`src/rtl/cisc_bus_pkg.sv`:
```
// Shared types and strobe-level constants for the CISC-style bus cycle sequencer.
package cisc_bus_pkg;

    // Bus cycle phases. TW repeats while the external device holds READY low.
    typedef enum logic [2:0] {
        ST_IDLE = 3'd0,
        ST_T1   = 3'd1,
        ST_T2   = 3'd2,
        ST_T3   = 3'd3,
        ST_TW   = 3'd4,
        ST_T4   = 3'd5
    } bus_state_e;

    // Strobes rd_, wr_ and den_ are active-low.
    localparam logic STROBE_ACTIVE = 1'b0;
    localparam logic STROBE_IDLE   = 1'b1;

    // dtr_ selects the external transceiver direction.
    localparam logic DTR_TRANSMIT = 1'b1;
    localparam logic DTR_RECEIVE  = 1'b0;

    // Phases in which the command strobe and data enable are asserted.
    function automatic logic in_strobe_phase(input bus_state_e s);
        return (s == ST_T2) || (s == ST_T3) || (s == ST_TW);
    endfunction

endpackage

```
`src/rtl/bus_cycle_sequencer_if.sv`:
```
// Request/response handshake plus external bus pins of the sequencer.
// master = the sequencer (it owns the external bus), slave = its environment.
interface bus_cycle_sequencer_if #(
    parameter int ADDR_W = 16,
    parameter int DATA_W = 16
);
    logic              req_valid;
    logic              req_ready;
    logic              req_write;
    logic [ADDR_W-1:0] req_addr;
    logic [DATA_W-1:0] req_wdata;
    logic              rsp_valid;
    logic [DATA_W-1:0] rsp_rdata;
    logic              rsp_err;
    logic              bus_ready;
    logic [DATA_W-1:0] bus_din;
    logic [ADDR_W-1:0] addr_out;
    logic [DATA_W-1:0] data_out;
    logic              data_oe;
    logic              ale;
    logic              rd_;
    logic              wr_;
    logic              den_;
    logic              dtr_;

    modport master (
        input  req_valid, req_write, req_addr, req_wdata, bus_ready, bus_din,
        output req_ready, rsp_valid, rsp_rdata, rsp_err,
               addr_out, data_out, data_oe, ale, rd_, wr_, den_, dtr_
    );

    modport slave (
        output req_valid, req_write, req_addr, req_wdata, bus_ready, bus_din,
        input  req_ready, rsp_valid, rsp_rdata, rsp_err,
               addr_out, data_out, data_oe, ale, rd_, wr_, den_, dtr_
    );
endinterface

```
`src/rtl/bus_wait_timer.sv`:
```
// Counts consecutive wait states and flags when the configured limit is reached.
// WAIT_LIMIT = 0 disables the limit flag entirely.
module bus_wait_timer #(
    parameter int WAIT_LIMIT = 15
) (
    input  logic clk,
    input  logic rst,
    input  logic clear,
    input  logic enable,
    output logic limit_hit
);
    localparam int                CNT_W     = (WAIT_LIMIT > 0) ? $clog2(WAIT_LIMIT + 1) : 1;
    localparam logic [CNT_W-1:0]  LIMIT_VAL = CNT_W'(WAIT_LIMIT);

    logic [CNT_W-1:0] count;

    // Wait-state counter: cleared outside TW, saturates rather than wrapping.
    always_ff @(posedge clk) begin
        // NOTE: sequential state uses non-blocking assignments so every register
        // samples pre-edge values regardless of statement order.
        if (rst || clear) begin
            count <= '0;
        end else if (enable && (count != {CNT_W{1'b1}})) begin
            count <= count + 1'b1;
        end
    end

    assign limit_hit = (WAIT_LIMIT > 0) && (count == LIMIT_VAL);

endmodule

```
`src/rtl/bus_cycle_sequencer.sv`:
```
// Sequences T1..T4 bus cycles (with TW wait states and timeout) for an execution
// unit request. All bus strobes are registered from the next state, so they change
// only at clock edges and line up exactly with the phase they belong to.
module bus_cycle_sequencer
    import cisc_bus_pkg::*;
#(
    parameter int ADDR_W     = 16,
    parameter int DATA_W     = 16,
    parameter int WAIT_LIMIT = 15
) (
    input  logic                 clk,
    input  logic                 rst,
    bus_cycle_sequencer_if.master bus
);
    bus_state_e        state;
    bus_state_e        state_nxt;
    logic              accept;
    logic              write_q;
    logic              write_cur;
    logic              limit_hit;
    logic              timeout;

    logic              req_ready_q;
    logic              ale_q;
    logic              rd_q;
    logic              wr_q;
    logic              den_q;
    logic              dtr_q;
    logic              data_oe_q;
    logic              rsp_valid_q;
    logic              rsp_err_q;
    logic [DATA_W-1:0] rsp_rdata_q;
    logic [ADDR_W-1:0] addr_q;
    logic [DATA_W-1:0] wdata_q;

    assign accept    = bus.req_valid && req_ready_q;
    // Direction of the cycle being entered: a fresh request overrides the latched one.
    assign write_cur = accept ? bus.req_write : write_q;
    // Wait limit reached while the device still holds READY low.
    assign timeout   = (state == ST_TW) && !bus.bus_ready && limit_hit;

    // Next-state decode for the bus cycle phases.
    always_comb begin
        // NOTE: default assignment first so every path drives state_nxt and no latch is inferred.
        state_nxt = state;
        unique case (state)
            ST_IDLE: if (accept) state_nxt = ST_T1;
            ST_T1:   state_nxt = ST_T2;
            ST_T2:   state_nxt = ST_T3;
            ST_T3:   state_nxt = bus.bus_ready ? ST_T4 : ST_TW;
            ST_TW:   if (bus.bus_ready || limit_hit) state_nxt = ST_T4;
            ST_T4:   state_nxt = accept ? ST_T1 : ST_IDLE;
            default: state_nxt = ST_IDLE;
        endcase
    end

    bus_wait_timer #(
        .WAIT_LIMIT (WAIT_LIMIT)
    ) u_wait_timer (
        .clk       (clk),
        .rst       (rst),
        .clear     (state_nxt != ST_TW),
        .enable    (state_nxt == ST_TW),
        .limit_hit (limit_hit)
    );

    // Phase register, registered strobes, request latches and read-data capture.
    always_ff @(posedge clk) begin
        if (rst) begin
            state       <= ST_IDLE;
            req_ready_q <= 1'b1;
            ale_q       <= 1'b0;
            rd_q        <= STROBE_IDLE;
            wr_q        <= STROBE_IDLE;
            den_q       <= STROBE_IDLE;
            dtr_q       <= DTR_TRANSMIT;
            data_oe_q   <= 1'b0;
            rsp_valid_q <= 1'b0;
            rsp_err_q   <= 1'b0;
            rsp_rdata_q <= '0;
            addr_q      <= '0;
            wdata_q     <= '0;
            write_q     <= 1'b0;
        end else begin
            state       <= state_nxt;
            req_ready_q <= (state_nxt == ST_IDLE) || (state_nxt == ST_T4);
            ale_q       <= (state_nxt == ST_T1);
            rd_q        <= (in_strobe_phase(state_nxt) && !write_cur) ? STROBE_ACTIVE : STROBE_IDLE;
            wr_q        <= (in_strobe_phase(state_nxt) &&  write_cur) ? STROBE_ACTIVE : STROBE_IDLE;
            den_q       <= in_strobe_phase(state_nxt) ? STROBE_ACTIVE : STROBE_IDLE;
            data_oe_q   <= write_cur && (in_strobe_phase(state_nxt) || (state_nxt == ST_T4));
            rsp_valid_q <= (state_nxt == ST_T4);
            rsp_err_q   <= timeout;

            // Transceiver direction is only driven during a cycle; it parks when idle.
            if (state_nxt != ST_IDLE) begin
                dtr_q <= write_cur ? DTR_TRANSMIT : DTR_RECEIVE;
            end

            if (accept) begin
                addr_q  <= bus.req_addr;
                wdata_q <= bus.req_wdata;
                write_q <= bus.req_write;
            end

            // Read data is taken on the edge that completes the data phase normally.
            if (((state == ST_T3) || (state == ST_TW)) && bus.bus_ready && !write_q) begin
                rsp_rdata_q <= bus.bus_din;
            end
        end
    end

    assign bus.req_ready = req_ready_q;
    assign bus.ale       = ale_q;
    assign bus.rd_       = rd_q;
    assign bus.wr_       = wr_q;
    assign bus.den_      = den_q;
    assign bus.dtr_      = dtr_q;
    assign bus.data_oe   = data_oe_q;
    assign bus.rsp_valid = rsp_valid_q;
    assign bus.rsp_err   = rsp_err_q;
    assign bus.rsp_rdata = rsp_rdata_q;
    assign bus.addr_out  = addr_q;
    assign bus.data_out  = wdata_q;

endmodule

```
`src/flat_wrapper.sv`:
```
// flat-port wrapper written by rule: the top's interface ports become plain ports
module bus_cycle_sequencer_flat import cisc_bus_pkg::*;
#(
    parameter int ADDR_W     = 16,
    parameter int DATA_W     = 16,
    parameter int WAIT_LIMIT = 15
)
  (clk, rst, bus_req_valid, bus_req_write, bus_req_addr, bus_req_wdata, bus_bus_ready, bus_bus_din, bus_req_ready, bus_rsp_valid, bus_rsp_rdata, bus_rsp_err, bus_addr_out, bus_data_out, bus_data_oe, bus_ale, bus_rd_, bus_wr_, bus_den_, bus_dtr_);
  bus_cycle_sequencer_if #(.ADDR_W(ADDR_W), .DATA_W(DATA_W)) bus_i ();
  input  logic clk;
  input  logic rst;
  input wire logic [$bits(bus_i.req_valid)-1:0] bus_req_valid;
  input wire logic [$bits(bus_i.req_write)-1:0] bus_req_write;
  input wire logic [$bits(bus_i.req_addr)-1:0] bus_req_addr;
  input wire logic [$bits(bus_i.req_wdata)-1:0] bus_req_wdata;
  input wire logic [$bits(bus_i.bus_ready)-1:0] bus_bus_ready;
  input wire logic [$bits(bus_i.bus_din)-1:0] bus_bus_din;
  output wire logic [$bits(bus_i.req_ready)-1:0] bus_req_ready;
  output wire logic [$bits(bus_i.rsp_valid)-1:0] bus_rsp_valid;
  output wire logic [$bits(bus_i.rsp_rdata)-1:0] bus_rsp_rdata;
  output wire logic [$bits(bus_i.rsp_err)-1:0] bus_rsp_err;
  output wire logic [$bits(bus_i.addr_out)-1:0] bus_addr_out;
  output wire logic [$bits(bus_i.data_out)-1:0] bus_data_out;
  output wire logic [$bits(bus_i.data_oe)-1:0] bus_data_oe;
  output wire logic [$bits(bus_i.ale)-1:0] bus_ale;
  output wire logic [$bits(bus_i.rd_)-1:0] bus_rd_;
  output wire logic [$bits(bus_i.wr_)-1:0] bus_wr_;
  output wire logic [$bits(bus_i.den_)-1:0] bus_den_;
  output wire logic [$bits(bus_i.dtr_)-1:0] bus_dtr_;
  assign bus_i.req_valid = bus_req_valid;
  assign bus_i.req_write = bus_req_write;
  assign bus_i.req_addr = bus_req_addr;
  assign bus_i.req_wdata = bus_req_wdata;
  assign bus_i.bus_ready = bus_bus_ready;
  assign bus_i.bus_din = bus_bus_din;
  assign bus_req_ready = bus_i.req_ready;
  assign bus_rsp_valid = bus_i.rsp_valid;
  assign bus_rsp_rdata = bus_i.rsp_rdata;
  assign bus_rsp_err = bus_i.rsp_err;
  assign bus_addr_out = bus_i.addr_out;
  assign bus_data_out = bus_i.data_out;
  assign bus_data_oe = bus_i.data_oe;
  assign bus_ale = bus_i.ale;
  assign bus_rd_ = bus_i.rd_;
  assign bus_wr_ = bus_i.wr_;
  assign bus_den_ = bus_i.den_;
  assign bus_dtr_ = bus_i.dtr_;
  bus_cycle_sequencer #(.ADDR_W(ADDR_W), .DATA_W(DATA_W), .WAIT_LIMIT(WAIT_LIMIT)) u_core (.clk(clk), .rst(rst), .bus(bus_i));
endmodule
```
`config.mk`:
```
export PLATFORM = asap7
export DESIGN_NAME = bus_cycle_sequencer_flat
export DESIGN_NICKNAME = d
export VERILOG_FILES = /design/src/rtl/cisc_bus_pkg.sv /design/src/rtl/bus_cycle_sequencer_if.sv /design/src/rtl/bus_wait_timer.sv /design/src/rtl/bus_cycle_sequencer.sv /design/src/flat_wrapper.sv
export SDC_FILE = /design/constraint.sdc
export NUM_CORES = 1
export LEC_CHECK = 0
export BUFFER_PORTS_ARGS = -buffer_cell BUFx2_ASAP7_75t_R
export CORE_UTILIZATION = 57
export CORNER = WC
export DETAILED_ROUTE_END_ITERATION = 16
export PLACE_DENSITY_LB_ADDON = 0.25
export SKIP_CTS_REPAIR_TIMING = 1
export SLEW_MARGIN = 20
export SYNTH_ARGS = -nofsm -noshare
export SYNTH_HDL_FRONTEND = slang
export SYNTH_HIERARCHICAL = 1
export SYNTH_MINIMUM_KEEP_SIZE = 0
export SYNTH_SLANG_ARGS = --single-unit
export TNS_END_PERCENT = 20
```
`constraint.sdc`:
```
# times in ps, capacitances in fF
create_clock -name clk -period 860 [get_ports clk]
set_input_delay 43 -clock clk [delete_from_list [all_inputs] [get_ports clk]]
set_output_delay 43 -clock clk [all_outputs]
set_load 1 [all_outputs]
```
Word level (Yosys, flattened, before mapping). Cells that the tools add are included.

Flip-flop bits (word level): 65. Logic and storage cells: 61. Output and inout bits: 57. Input bits: 53.

Equality and inequality tests: 13. Multiplexer cells: 10. Add/sub/neg operators: 1. Reductions and logical operators: 22.

Operator list (count): $pmux 3 s6 (1); $eq 3x2->1 const B (4); $eq 3x3->1 const B (4); $logic_and 1x1->1 (9); $logic_or 1x1->1 (7); $mux 1 (7); $eq 3x1->1 const B (2); $logic_not 3->1 (2); $mux 3 (2); $add 4x1->4 const B (1); $eq 4x4->1 const B (1); $ne 4x4->1 const B (1); $logic_not 1->1 (3); $ne 3x3->1 const B (1); $reduce_bool 3->1 (1).

Logic depth before layout (Yosys ltp). Gate-level depths: netlist of the first run.

Depth after elaboration: 9. Mapped depth: 11. Mapped depth without buffers: 9.

Modules after synthesis. Netlist of the first run, hierarchy kept.

Modules (own cells, without submodules): bus_cycle_sequencer (cells each 348, times used 1, seq. area each 17.788 um^2, area each 44.979 um^2); bus_wait_timer (cells each 24, times used 1, seq. area each 1.166 um^2, area each 2.974 um^2).

Least setup slack after synthesis of the first run. No wires, ideal clock.

Path type: register to register. Start: register u_core.u_wait_timer.count[0]. End: register u_core.u_wait_timer.count[1]. Required time: 851.5 ps. Stages on the path, launching flop included: 11. Setup slack: 372.3 ps. Data arrival time: 479.2 ps. Setup time: 8.5 ps. Period minus slack after synthesis: 487.7 ps. Path buffers: 1. Cells stage by stage: DFFHQNx1 > OR4x1 > INVx1 > NOR2x1 > OR3x1 > AND3x1 > AND2x2 > INVx1 > OAI21x1 > OA211x2 > BUFx2.

Longest elaborated chain between the ends: 6. Elaborated cells between the ends (all ways): 10. Those cells by class: add/sub (1); eq/ne (4); mux (2); reduce/logical (3).

RTL lines: start, declared (line bus_wait_timer.sv:15) `logic [CNT_W-1:0] count;`; start signal, assigned (line bus_wait_timer.sv:24) `count <= count + 1'b1;`; $eq 4x4->1 * (line bus_wait_timer.sv:28) `assign limit_hit = (WAIT_LIMIT > 0) && (count == LIMIT_VAL);`; net u_core.limit_hit (line bus_cycle_sequencer.sv:20) `logic limit_hit;`; $logic_or 1x1->1 * (line bus_cycle_sequencer.sv:51) `ST_TW: if (bus.bus_ready || limit_hit) state_nxt = ST_T4;`; $mux 3 * (line bus_cycle_sequencer.sv:51); $pmux 3 s6 * (line bus_cycle_sequencer.sv:46) `unique case (state)`; $eq 3x3->1 or $ne 3x3->1 (tied branches) (line bus_cycle_sequencer.sv:63, bus_cycle_sequencer.sv:62); $logic_and 1x1->1 or $logic_or 1x1->1 (tied branches) (line bus_wait_timer.sv:23, bus_wait_timer.sv:21).

The timed path passes the listed nets; every way through them passes the cells marked *. A chain may end at the register's enable or synchronous reset.

Final worst setup path of the first run.
Start: register u_core.state[2]. End: register u_core.u_wait_timer.count[2].

Longest elaborated chain between the ends: 4. Elaborated cells between the ends (all ways): 13. Those cells by class: eq/ne (7); mux (3); reduce/logical (3).

RTL lines: start, declared (line bus_cycle_sequencer.sv:15) `bus_state_e state;`; start signal, assigned (line bus_cycle_sequencer.sv:85) `state <= state_nxt;`; $eq 3x3->1 (tied with other cells) (line bus_cycle_sequencer.sv:46); $pmux 3 s6 * (line bus_cycle_sequencer.sv:46); $eq 3x3->1 or $ne 3x3->1 (tied branches) (line bus_cycle_sequencer.sv:63, bus_cycle_sequencer.sv:62); $logic_and 1x1->1 or $logic_or 1x1->1 (tied branches) (line bus_wait_timer.sv:23, bus_wait_timer.sv:21).

Mark *: on every way between the ends. The rest lies on a longest branch, timed or not.

==> results.py, run 1 <==
metrics = {
    "worst_setup_path": {
        "cp_startpoint": "u_core/state[2]",
        "critPathKind": "reg2reg",
        "element_type_at_the_critical_path_start": "flip-flop",
        "timing.critical_path.fanout_max": 19,
        "worstPathArrival_ps": 646,
        "endpoint_kind": "flip-flop",
        "critical_path.reg2reg.startpoint": "u_core/state[2]",
        "worst_ep_required_time_ps": 949,
    },
    "routing": {
        "m4_length_um": 77,
        "drc": 0,
        "dr_total_vias": 3224,
        "m3_wirelength_um": 402,
        "post_dr_vias_cell": 6.607,
        "drt-pass1-iter-count": 4,
        "totalWireLength_um": 857,
        "route.layer.m2.wl_um": 311,
        "initialDrtViolationCount": 135,
        "detail_route.wl_per_cell_um": 1.756,
        "ant_nets": 0,
    },
    "clock_tree": {
        "worst_skew_pair.late_latency_ps": 91,
        "clockBufferDepth": 2,
        "tritoncts": "done",
        "sinks_on_the_clock_net": 65,
        "cts.root.buffer_cell": "BUFx2_ASAP7_75t_R",
        "clk_transition_reported_paths_ps": 45,
        "numCtsBuffers": 9,
        "cts_htree_levels": 3,
    },
    "synthesis": {
        "synth_warnings": 34,
        "cells_after_synth": 372,
        "yosys_register_bits": 65,
        "syn_avg_cell_area_um2": 0.1289,
        "yosys.cell_types.count": 30,
        "syn-cell-area_um2": 47.95,
        "synth_sequential_area_ratio": 0.3953,
        "postSynthNetCount": 425,
    },
    "cells_and_area": {
        "sequential_cell_area_in_the_final_layout_um2": 18.97,
        "layout_stage_area_growth_over_the_synthesis_result_pct": 9.607,
        "highest_count_cells_in_the_layout_ignoring_fill_and_taps": "122 x BUFx2_ASAP7_75t_R, 67 x INVx1_ASAP7_75t_R, 64 x DFFHQNx1_ASAP7_75t_R",
        "layout_commonest_cell": "BUFx2_ASAP7_75t_R",
        "ant_cells": 0,
        "final_layout_size_suffix_gt1_frac": 0.5000,
        "multiInputGateArea_um2": 18.65,
        "n_fill_cell": 476,
        "final-instance-count-excl-fill": 488,
        "final_nets": 471,
    },
    "timing": {
        "slew_violations": 0,
        "fin_worst_hold_slack_ps": 8.686,
        "max-slew-margin-rel": 0.3178,
        "final-hold-violation-count": 0,
        "maximum_frequency_from_static_timing_analysis_ghz": 1.797,
        "min_period_ps": 556.5,
        "setup-violations-final": 0,
        "min_period_over_period": 0.6471,
        "worst_pin_slew_ps": 218.3,
        "clock_skew_ps": 6.913,
        "final.setup.tns_ps": 0,
        "grt_setup_unrepaired": "no",
    },
    "floorplan": {
        "die_w_um": 11.17,
        "num_io_pins": 110,
        "initial_core_util": 0.5897,
        "std_cell_rows": 33,
        "die-area_um2": 124.8,
        "core_um2": 81.31,
        "die_span_in_y_um": 11.17,
    },
    "power": {
        "irDropWorstVdd_v": 0.001173,
        "power-per-cell-area_mw_per_mm2": 3847,
        "power_leakage_uw": 0.6500,
        "fin_total_pwr_uw": 202.2,
    },
    "place": {
        "detailedPlacementHpwl_um": 607.6,
        "port_buffers": 109,
        "routabilityCongestion": 0.5282,
        "placed_cells_incl_taps": 472,
    },
    "global_route": {
        "grt_pass1_vias": 3117,
        "gr-usage-all-layers": 0.08550,
        "pin_count_of_the_biggest_net_entering_global_routing": 52,
        "grt_first_pass_wirelength_um": 1370,
        "grt_overflow_total": 0,
    },
    "run_status": {
        "run_status": "finished clean",
    },
    "worst_hold_path": {
        "min_path_type": "in2reg",
        "hold_start": "bus_bus_ready",
    },
    "run": {
        "timing.max_cap.violations": 0,
    },
}
## area by class of cell
cell class / count / share of cell area
flip-flops and latches: 65 / 0.3609
inverters: 70 / 0.06075
repair buffers: 112 / 0.1553
clock buffers: 15 / 0.03162
well taps: 66 / 0.03662
multi-input cells: 160 / 0.3548
## path summary, 6_finish.rpt
check | end | slack [ps] | cells past startpoint
max | u_core/u_wait_timer/count[2] | 304 | 8
min | u_core/bus.rsp_err | 9 | 3
max reg2reg | u_core/u_wait_timer/count[2] | 304 | 8
min reg2reg | u_core/bus.rsp_rdata[2] | 114 | 2
## logic make-up after synthesis
logic type,count (synthesis),share of synthesized area
flip-flops,65,0.3953
XOR/XNOR,3,0.01003
AO/OA/AOI/OAI,82,0.2350
AND/OR/NAND/NOR,75,0.1438
buffers and inverters,147,0.2159
## stage by stage
stage | cell area (um^2) | setup WS, ps | utilization
after floorplan | 47.95 | 372.3 | -
after global placement | 50.83 | 320.9 | 0.6251
after detailed placement | 50.83 | 312.3 | 0.6251
after CTS | 52.49 | 303.7 | 0.6455
after global routing | 52.56 | 288.2 | 0.6464
final | 52.56 | 303.5 | 0.6464
## cells in the mapped netlist (all sizes together)
| cell type | n | area, um^2 |
|---|---|---|
| AO32 | 1 | 0.1166 |
| OR4 | 3 | 0.3208 |
| NOR2 | 10 | 0.8748 |
| OR5 | 2 | 0.2624 |
| AND4 | 1 | 0.1021 |
| DFFHQN | 65 | 18.95 |
| XOR2 | 2 | 0.3208 |
| OA21 | 3 | 0.3062 |
| OA211 | 50 | 5.832 |
| AOI21 | 2 | 0.2333 |
| BUF | 77 | 7.173 |
| OAI21 | 3 | 0.3499 |
| AO211 | 16 | 3.732 |
| XNOR2 | 1 | 0.1604 |
| AOI211 | 1 | 0.1750 |
| AND2 | 3 | 0.3208 |
| AND3 | 8 | 0.6998 |
| AO21 | 6 | 0.5249 |
| NAND2 | 8 | 0.8165 |
| INV | 70 | 3.178 |
| OR3 | 40 | 3.499 |
## report_power, final
part           internal [uW]  leakage, uW  switching (uW)
clock network           25.9       0.0283            23.5
registers               86.7        0.179            8.67
logic                   30.5        0.443            26.3
total                    143        0.650            58.4
## critical path: stages, from the launching register on
cell and delay [ps]:
DFFHQNx1_ASAP7_75t_R 157, INVx8_ASAP7_75t_R 32, OR3x1_ASAP7_75t_R 47, BUFx2_ASAP7_75t_R 74
NAND2x1_ASAP7_75t_R 50, AND2x2_ASAP7_75t_R 46, INVx1_ASAP7_75t_R 29, OR5x2_ASAP7_75t_R 88
AND3x1_ASAP7_75t_R 28
## metal layers
| metal | track usage | share of wire | vias up |
|---|---|---|---|
| M1 | - | - | 1276 |
| M2 | 0.1802 | 0.36 | 1649 |
| M3 | 0.1613 | 0.47 | 216 |
| M4 | 0.02857 | 0.090 | 83 |
| M5 | 0.05158 | 0.077 | 0 |
| M6 | 0 | 0 | 0 |
| M7 | 0 | 0 | - |
## state kept, by name, summed over array words and instances (netlist names), 3 cells and up
| register | flops |
|---|---|
| u_core/bus.addr_out | 16 |
| u_core/bus.data_out | 16 |
| u_core/bus.rsp_rdata | 16 |
| u_core/state | 3 |
| u_core/u_wait_timer/count | 4 |
Note: power is estimated with default switching activity, not from simulation.
==> run 2: changes to the inputs <==
CORE_UTILIZATION = 53   (was 57)
clock period = 525 ps   (was 860 ps; I/O delays follow)
==> results.py, run 2 (synthesis gave the netlist of run 1 again) <==
metrics = {
    "cells_and_area": {
        "highest_count_cells_in_the_layout_ignoring_fill_and_taps": "179 x BUFx2_ASAP7_75t_R, 67 x INVx1_ASAP7_75t_R, 64 x DFFHQNx1_ASAP7_75t_R",
        "layout_commonest_cell": "BUFx2_ASAP7_75t_R",
        "final_cell_area_um2": 57.40,
        "final_layout_size_suffix_gt1_frac": 0.5604,
        "ant_cells": 0,
        "layout_stage_area_growth_over_the_synthesis_result_pct": 19.70,
        "final_nets": 529,
        "final-instance-count-excl-fill": 548,
    },
    "global_route": {
        "pin_count_of_the_biggest_net_entering_global_routing": 52,
        "grt_overflow_total": 0,
        "grt_pass1_vias": 3090,
        "gr-usage-all-layers": 0.08126,
        "grt_first_pass_wirelength_um": 1403,
    },
    "routing": {
        "initialDrtViolationCount": 123,
        "route.layer.m2.wl_um": 352,
        "post_dr_vias_cell": 6.418,
        "detail_route.wl_per_cell_um": 1.752,
        "drc": 0,
        "totalWireLength_um": 960,
        "m3_wirelength_um": 461,
        "drt-pass1-iter-count": 4,
        "m4_length_um": 69,
        "ant_nets": 0,
        "dr_total_vias": 3517,
    },
    "worst_setup_path": {
        "worst_ep_required_time_ps": 602,
        "endpoint_kind": "flip-flop",
        "worstPathArrival_ps": 578,
        "element_type_at_the_critical_path_start": "flip-flop",
        "timing.critical_path.fanout_max": 4,
        "critPathKind": "reg2reg",
    },
    "place": {
        "routabilityCongestion": 0.5340,
        "placed_cells_incl_taps": 480,
        "preCtsSetupSlack_ps": 27.58,
        "place_area_um2": 51.32,
        "port_buffers": 109,
        "detailedPlacementHpwl_um": 642.5,
    },
    "timing": {
        "grt_setup_unrepaired": "no",
        "max-slew-margin-rel": 0.2628,
        "setup-violations-final": 0,
        "worst_pin_slew_ps": 235.9,
        "layout_setup_ws_ps": 23.92,
        "clock_skew_ps": 8.695,
        "maximum_frequency_from_static_timing_analysis_ghz": 1.996,
        "final-hold-violation-count": 0,
        "slew_violations": 0,
        "min_period_ps": 501.1,
        "min_period_over_period": 0.9544,
        "final.setup.tns_ps": 0,
    },
    "floorplan": {
        "initial_core_util": 0.5528,
        "die_span_in_y_um": 11.51,
        "std_cell_rows": 34,
        "die_w_um": 11.51,
        "num_io_pins": 110,
        "core_um2": 86.75,
        "die-area_um2": 132.5,
    },
    "power": {
        "power_leakage_uw": 0.7220,
        "fin_total_pwr_uw": 362.2,
        "power-per-cell-area_mw_per_mm2": 6309,
        "irDropWorstVdd_v": 0.002324,
    },
    "run_status": {
        "run_status": "finished clean",
    },
    "clock_tree": {
        "cts.root.buffer_cell": "BUFx2_ASAP7_75t_R",
        "cts_htree_levels": 3,
        "worst_skew_pair.late_latency_ps": 94,
        "numCtsBuffers": 9,
        "clockBufferDepth": 2,
        "tritoncts": "done",
        "sinks_on_the_clock_net": 65,
        "clk_transition_reported_paths_ps": 50,
    },
    "worst_hold_path": {
        "min_path_type": "in2reg",
    },
    "run": {
        "timing.max_cap.violations": 0,
    },
}
[run 2: metrics by stage]
stage / hold WS (ps) / utilization
final: 11.04 / 0.6617
after global routing: 1.054 / 0.6617
after CTS: -30.83 / 0.6171
after detailed placement: 80.26 / 0.5916
after global placement: 79.87 / 0.5916
after floorplan: 49.09 / -
[run 2: final cells by class]
cell class	count	area (um^2)
Sequential cell	65	18.97
Clock buffer	14	2.143
Inverter	70	3.193
Clock inverter	1	0.07290
Timing Repair Buffer	170	12.39
Fill cell	453	29.35
Tap cell	68	1.983
Multi-Input combinational cell	160	18.65
[run 2: path summary, 6_finish.rpt]
| kind | start | endpoint | slack (ps) | cells past startpoint |
|---|---|---|---|---|
| setup / recovery | u_core/u_wait_timer/count[2] | u_core/u_wait_timer/count[2] | 24 | 9 |
| hold / removal | bus_req_addr[5] | u_core/bus.addr_out[5] | 11 | 3 |
| setup reg to reg | u_core/u_wait_timer/count[2] | u_core/u_wait_timer/count[2] | 24 | 9 |
| hold reg to reg | u_core/bus.addr_out[13] | u_core/bus.addr_out[13] | 113 | 2 |
[run 2: critical path, stage by stage, from the launching register on]
cell	delay, ps
DFFHQNx1_ASAP7_75t_R	105
OR4x1_ASAP7_75t_R	74
INVx1_ASAP7_75t_R	31
NOR2x1_ASAP7_75t_R	21
OR3x1_ASAP7_75t_R	52
AND3x1_ASAP7_75t_R	43
AND2x2_ASAP7_75t_R	46
INVx1_ASAP7_75t_R	31
OR5x2_ASAP7_75t_R	44
AND3x1_ASAP7_75t_R	38
[run 2: routing by layer]
layer	share of wire	vias up	global-route usage
M1	-	1392	-
M2	0.37	1810	0.1765
M3	0.48	229	0.1493
M4	0.072	86	0.02301
M5	0.079	0	0.05317
M6	0	0	0
M7	0	-	0
[run 2: where the power goes]
part	switching (uW)	internal, uW
clock	42.0	62.6
combinational	51.2	54.9
sequential	8.74	142
==> run 3: changes to the inputs <==
clock period = 490 ps   (was 525 ps; I/O delays follow)
==> results.py, run 3 (synthesis gave the netlist of run 1 again) <==
metrics = {
    "floorplan": {
        "std_cell_rows": 34,
        "initial_core_util": 0.5528,
        "die_span_in_y_um": 11.51,
        "die_w_um": 11.51,
        "die-area_um2": 132.5,
        "core_um2": 86.75,
        "num_io_pins": 110,
    },
    "place": {
        "routabilityCongestion": 0.5241,
        "placed_cells_incl_taps": 482,
        "detailedPlacementHpwl_um": 637.7,
        "port_buffers": 109,
    },
    "routing": {
        "totalWireLength_um": 929,
        "drc": 0,
        "ant_nets": 0,
        "dr_total_vias": 3429,
        "initialDrtViolationCount": 79,
        "detail_route.wl_per_cell_um": 1.711,
        "post_dr_vias_cell": 6.315,
        "drt-pass1-iter-count": 4,
    },
    "clock_tree": {
        "clk_transition_reported_paths_ps": 51,
        "tritoncts": "done",
        "sinks_on_the_clock_net": 65,
        "cts_htree_levels": 3,
        "worst_skew_pair.late_latency_ps": 93,
        "cts.root.buffer_cell": "BUFx2_ASAP7_75t_R",
        "numCtsBuffers": 9,
        "clockBufferDepth": 2,
    },
    "power": {
        "p_clk_frac": 0.235,
        "power_leakage_uw": 0.7118,
        "share_comb_of_total_power": 0.319,
        "p_seq_frac": 0.446,
        "fin_total_pwr_uw": 359.9,
        "irDropWorstVdd_v": 0.002359,
        "cellInternalPower_uw": 253.3,
        "swShare": 0.2943,
        "switching_power_uw": 105.9,
        "power-per-cell-area_mw_per_mm2": 6361,
    },
    "global_route": {
        "grt_pass1_vias": 3191,
        "grt_overflow_total": 0,
        "grt_first_pass_wirelength_um": 1415,
        "gr-usage-all-layers": 0.08149,
        "pin_count_of_the_biggest_net_entering_global_routing": 52,
    },
    "timing": {
        "worst_pin_slew_ps": 224.1,
        "setup-violations-final": 0,
        "min_period_ps": 478.6,
        "slew_violations": 0,
        "grt_setup_unrepaired": "no",
        "fin_worst_hold_slack_ps": 7.094,
        "maximum_frequency_from_static_timing_analysis_ghz": 2.089,
        "clock_skew_ps": 9.931,
        "max-slew-margin-rel": 0.2997,
        "final-hold-violation-count": 0,
        "min_period_over_period": 0.9768,
    },
    "worst_hold_path": {
        "min_path_type": "in2reg",
        "worst_hold_path_cell_count": 3,
    },
    "run": {
        "timing.max_cap.violations": 0,
    },
    "worst_setup_path": {
        "rr_worst_depth": 8,
        "worstPathArrival_ps": 568,
        "timing.critical_path.fanout_max": 6,
        "critPathKind": "reg2reg",
        "regToRegSetupSlack_ps": 11,
        "timing.critical_path.depth": 8,
        "element_type_at_the_critical_path_start": "flip-flop",
        "cpLargestDelayFamily": "simple AND/OR/NAND/NOR gates",
        "worst_path_largest_cell_delay_ps": 121,
        "critical_path.most_common_cell": "AND3x1_ASAP7_75t_R",
        "endpoint_kind": "flip-flop",
        "worst_ep_required_time_ps": 579,
        "critical_path_buf_inv_count": 2,
        "crit_slowest_cell": "DFFHQNx1_ASAP7_75t_R",
        "path_cells": "BUFx3, NOR2x1, OR3x1, AND3x1, AND2x2, INVx1, OR5x2, AND3x1",
    },
    "cells_and_area": {
        "ant_cells": 0,
        "final_layout_size_suffix_gt1_frac": 0.5579,
        "layout_stage_area_growth_over_the_synthesis_result_pct": 18.00,
        "final-instance-count-excl-fill": 543,
        "highest_count_cells_in_the_layout_ignoring_fill_and_taps": "172 x BUFx2_ASAP7_75t_R, 66 x INVx1_ASAP7_75t_R, 64 x DFFHQNx1_ASAP7_75t_R",
        "layout_commonest_cell": "BUFx2_ASAP7_75t_R",
        "final_nets": 525,
    },
    "run_status": {
        "run_status": "finished clean",
    },
}
## run 3: changes by cell type in the layout (fill, tap and decap cells not counted), sizes merged
cell / change
BUF: -5
## run 3: final cells by class
| cell class | count | area [um^2] |
|---|---|---|
| tap | 68 | 1.983 |
| clock buffer | 13 | 1.487 |
| inverter | 70 | 3.208 |
| timing repair buffer | 166 | 12.22 |
| sequential | 65 | 18.97 |
| fill | 451 | 30.17 |
| clock inverter | 1 | 0.07290 |
| multi-input combinational | 160 | 18.65 |
## run 3: through the flow
stage / cell area, um^2 / setup slack, ps / setup TNS, ps / util
3_3_place_gp: 51.50 / 17.20 / 0 / 0.5936
2_1_floorplan: 47.95 / 2.292 / 0 / -
4_1_cts: 53.06 / -7.261 / -7.261 / 0.6116
5_1_grt: 56.59 / 0.7005 / 0 / 0.6523
6_report: 56.59 / 11.39 / 0 / 0.6523
3_5_place_dp: 51.50 / 2.859 / 0 / 0.5936
## run 3: metal layers
metal,vias to the layer above,routed length (um),track usage
M1,1383,-,-
M2,1756,341,0.1684
M3,210,452,0.1600
M4,80,67,0.02540
M5,0,68,0.04668
M6,0,0,0
M7,-,0,0
## run 3: worst paths after layout
path	startpoint	end
worst min-delay path	bus_req_wdata[2]	u_core/bus.data_out[2]
worst max register to register	u_core/state[0]	u_core/u_wait_timer/count[2]
worst max-delay path	u_core/state[0]	u_core/u_wait_timer/count[2]
worst min register to register	u_core/bus.rsp_rdata[0]	u_core/bus.rsp_rdata[0]
## run 3: power groups by stage
stage               clock, uW  sequential [uW]  combinational [uW]
global placement            0              166                 109
finish                   84.5              161                 115
global route             89.4              162                 121
floorplan                   0              162                 102
detailed placement          0              166                 109
CTS                      85.5              161                 110
## run 3: worst register-to-register path, delay by kind of cell (launching register included)
kind	cells	stage delay, ps
and+or+nand+nor	6	274
DFF	1	121
buffers and inverters	2	80
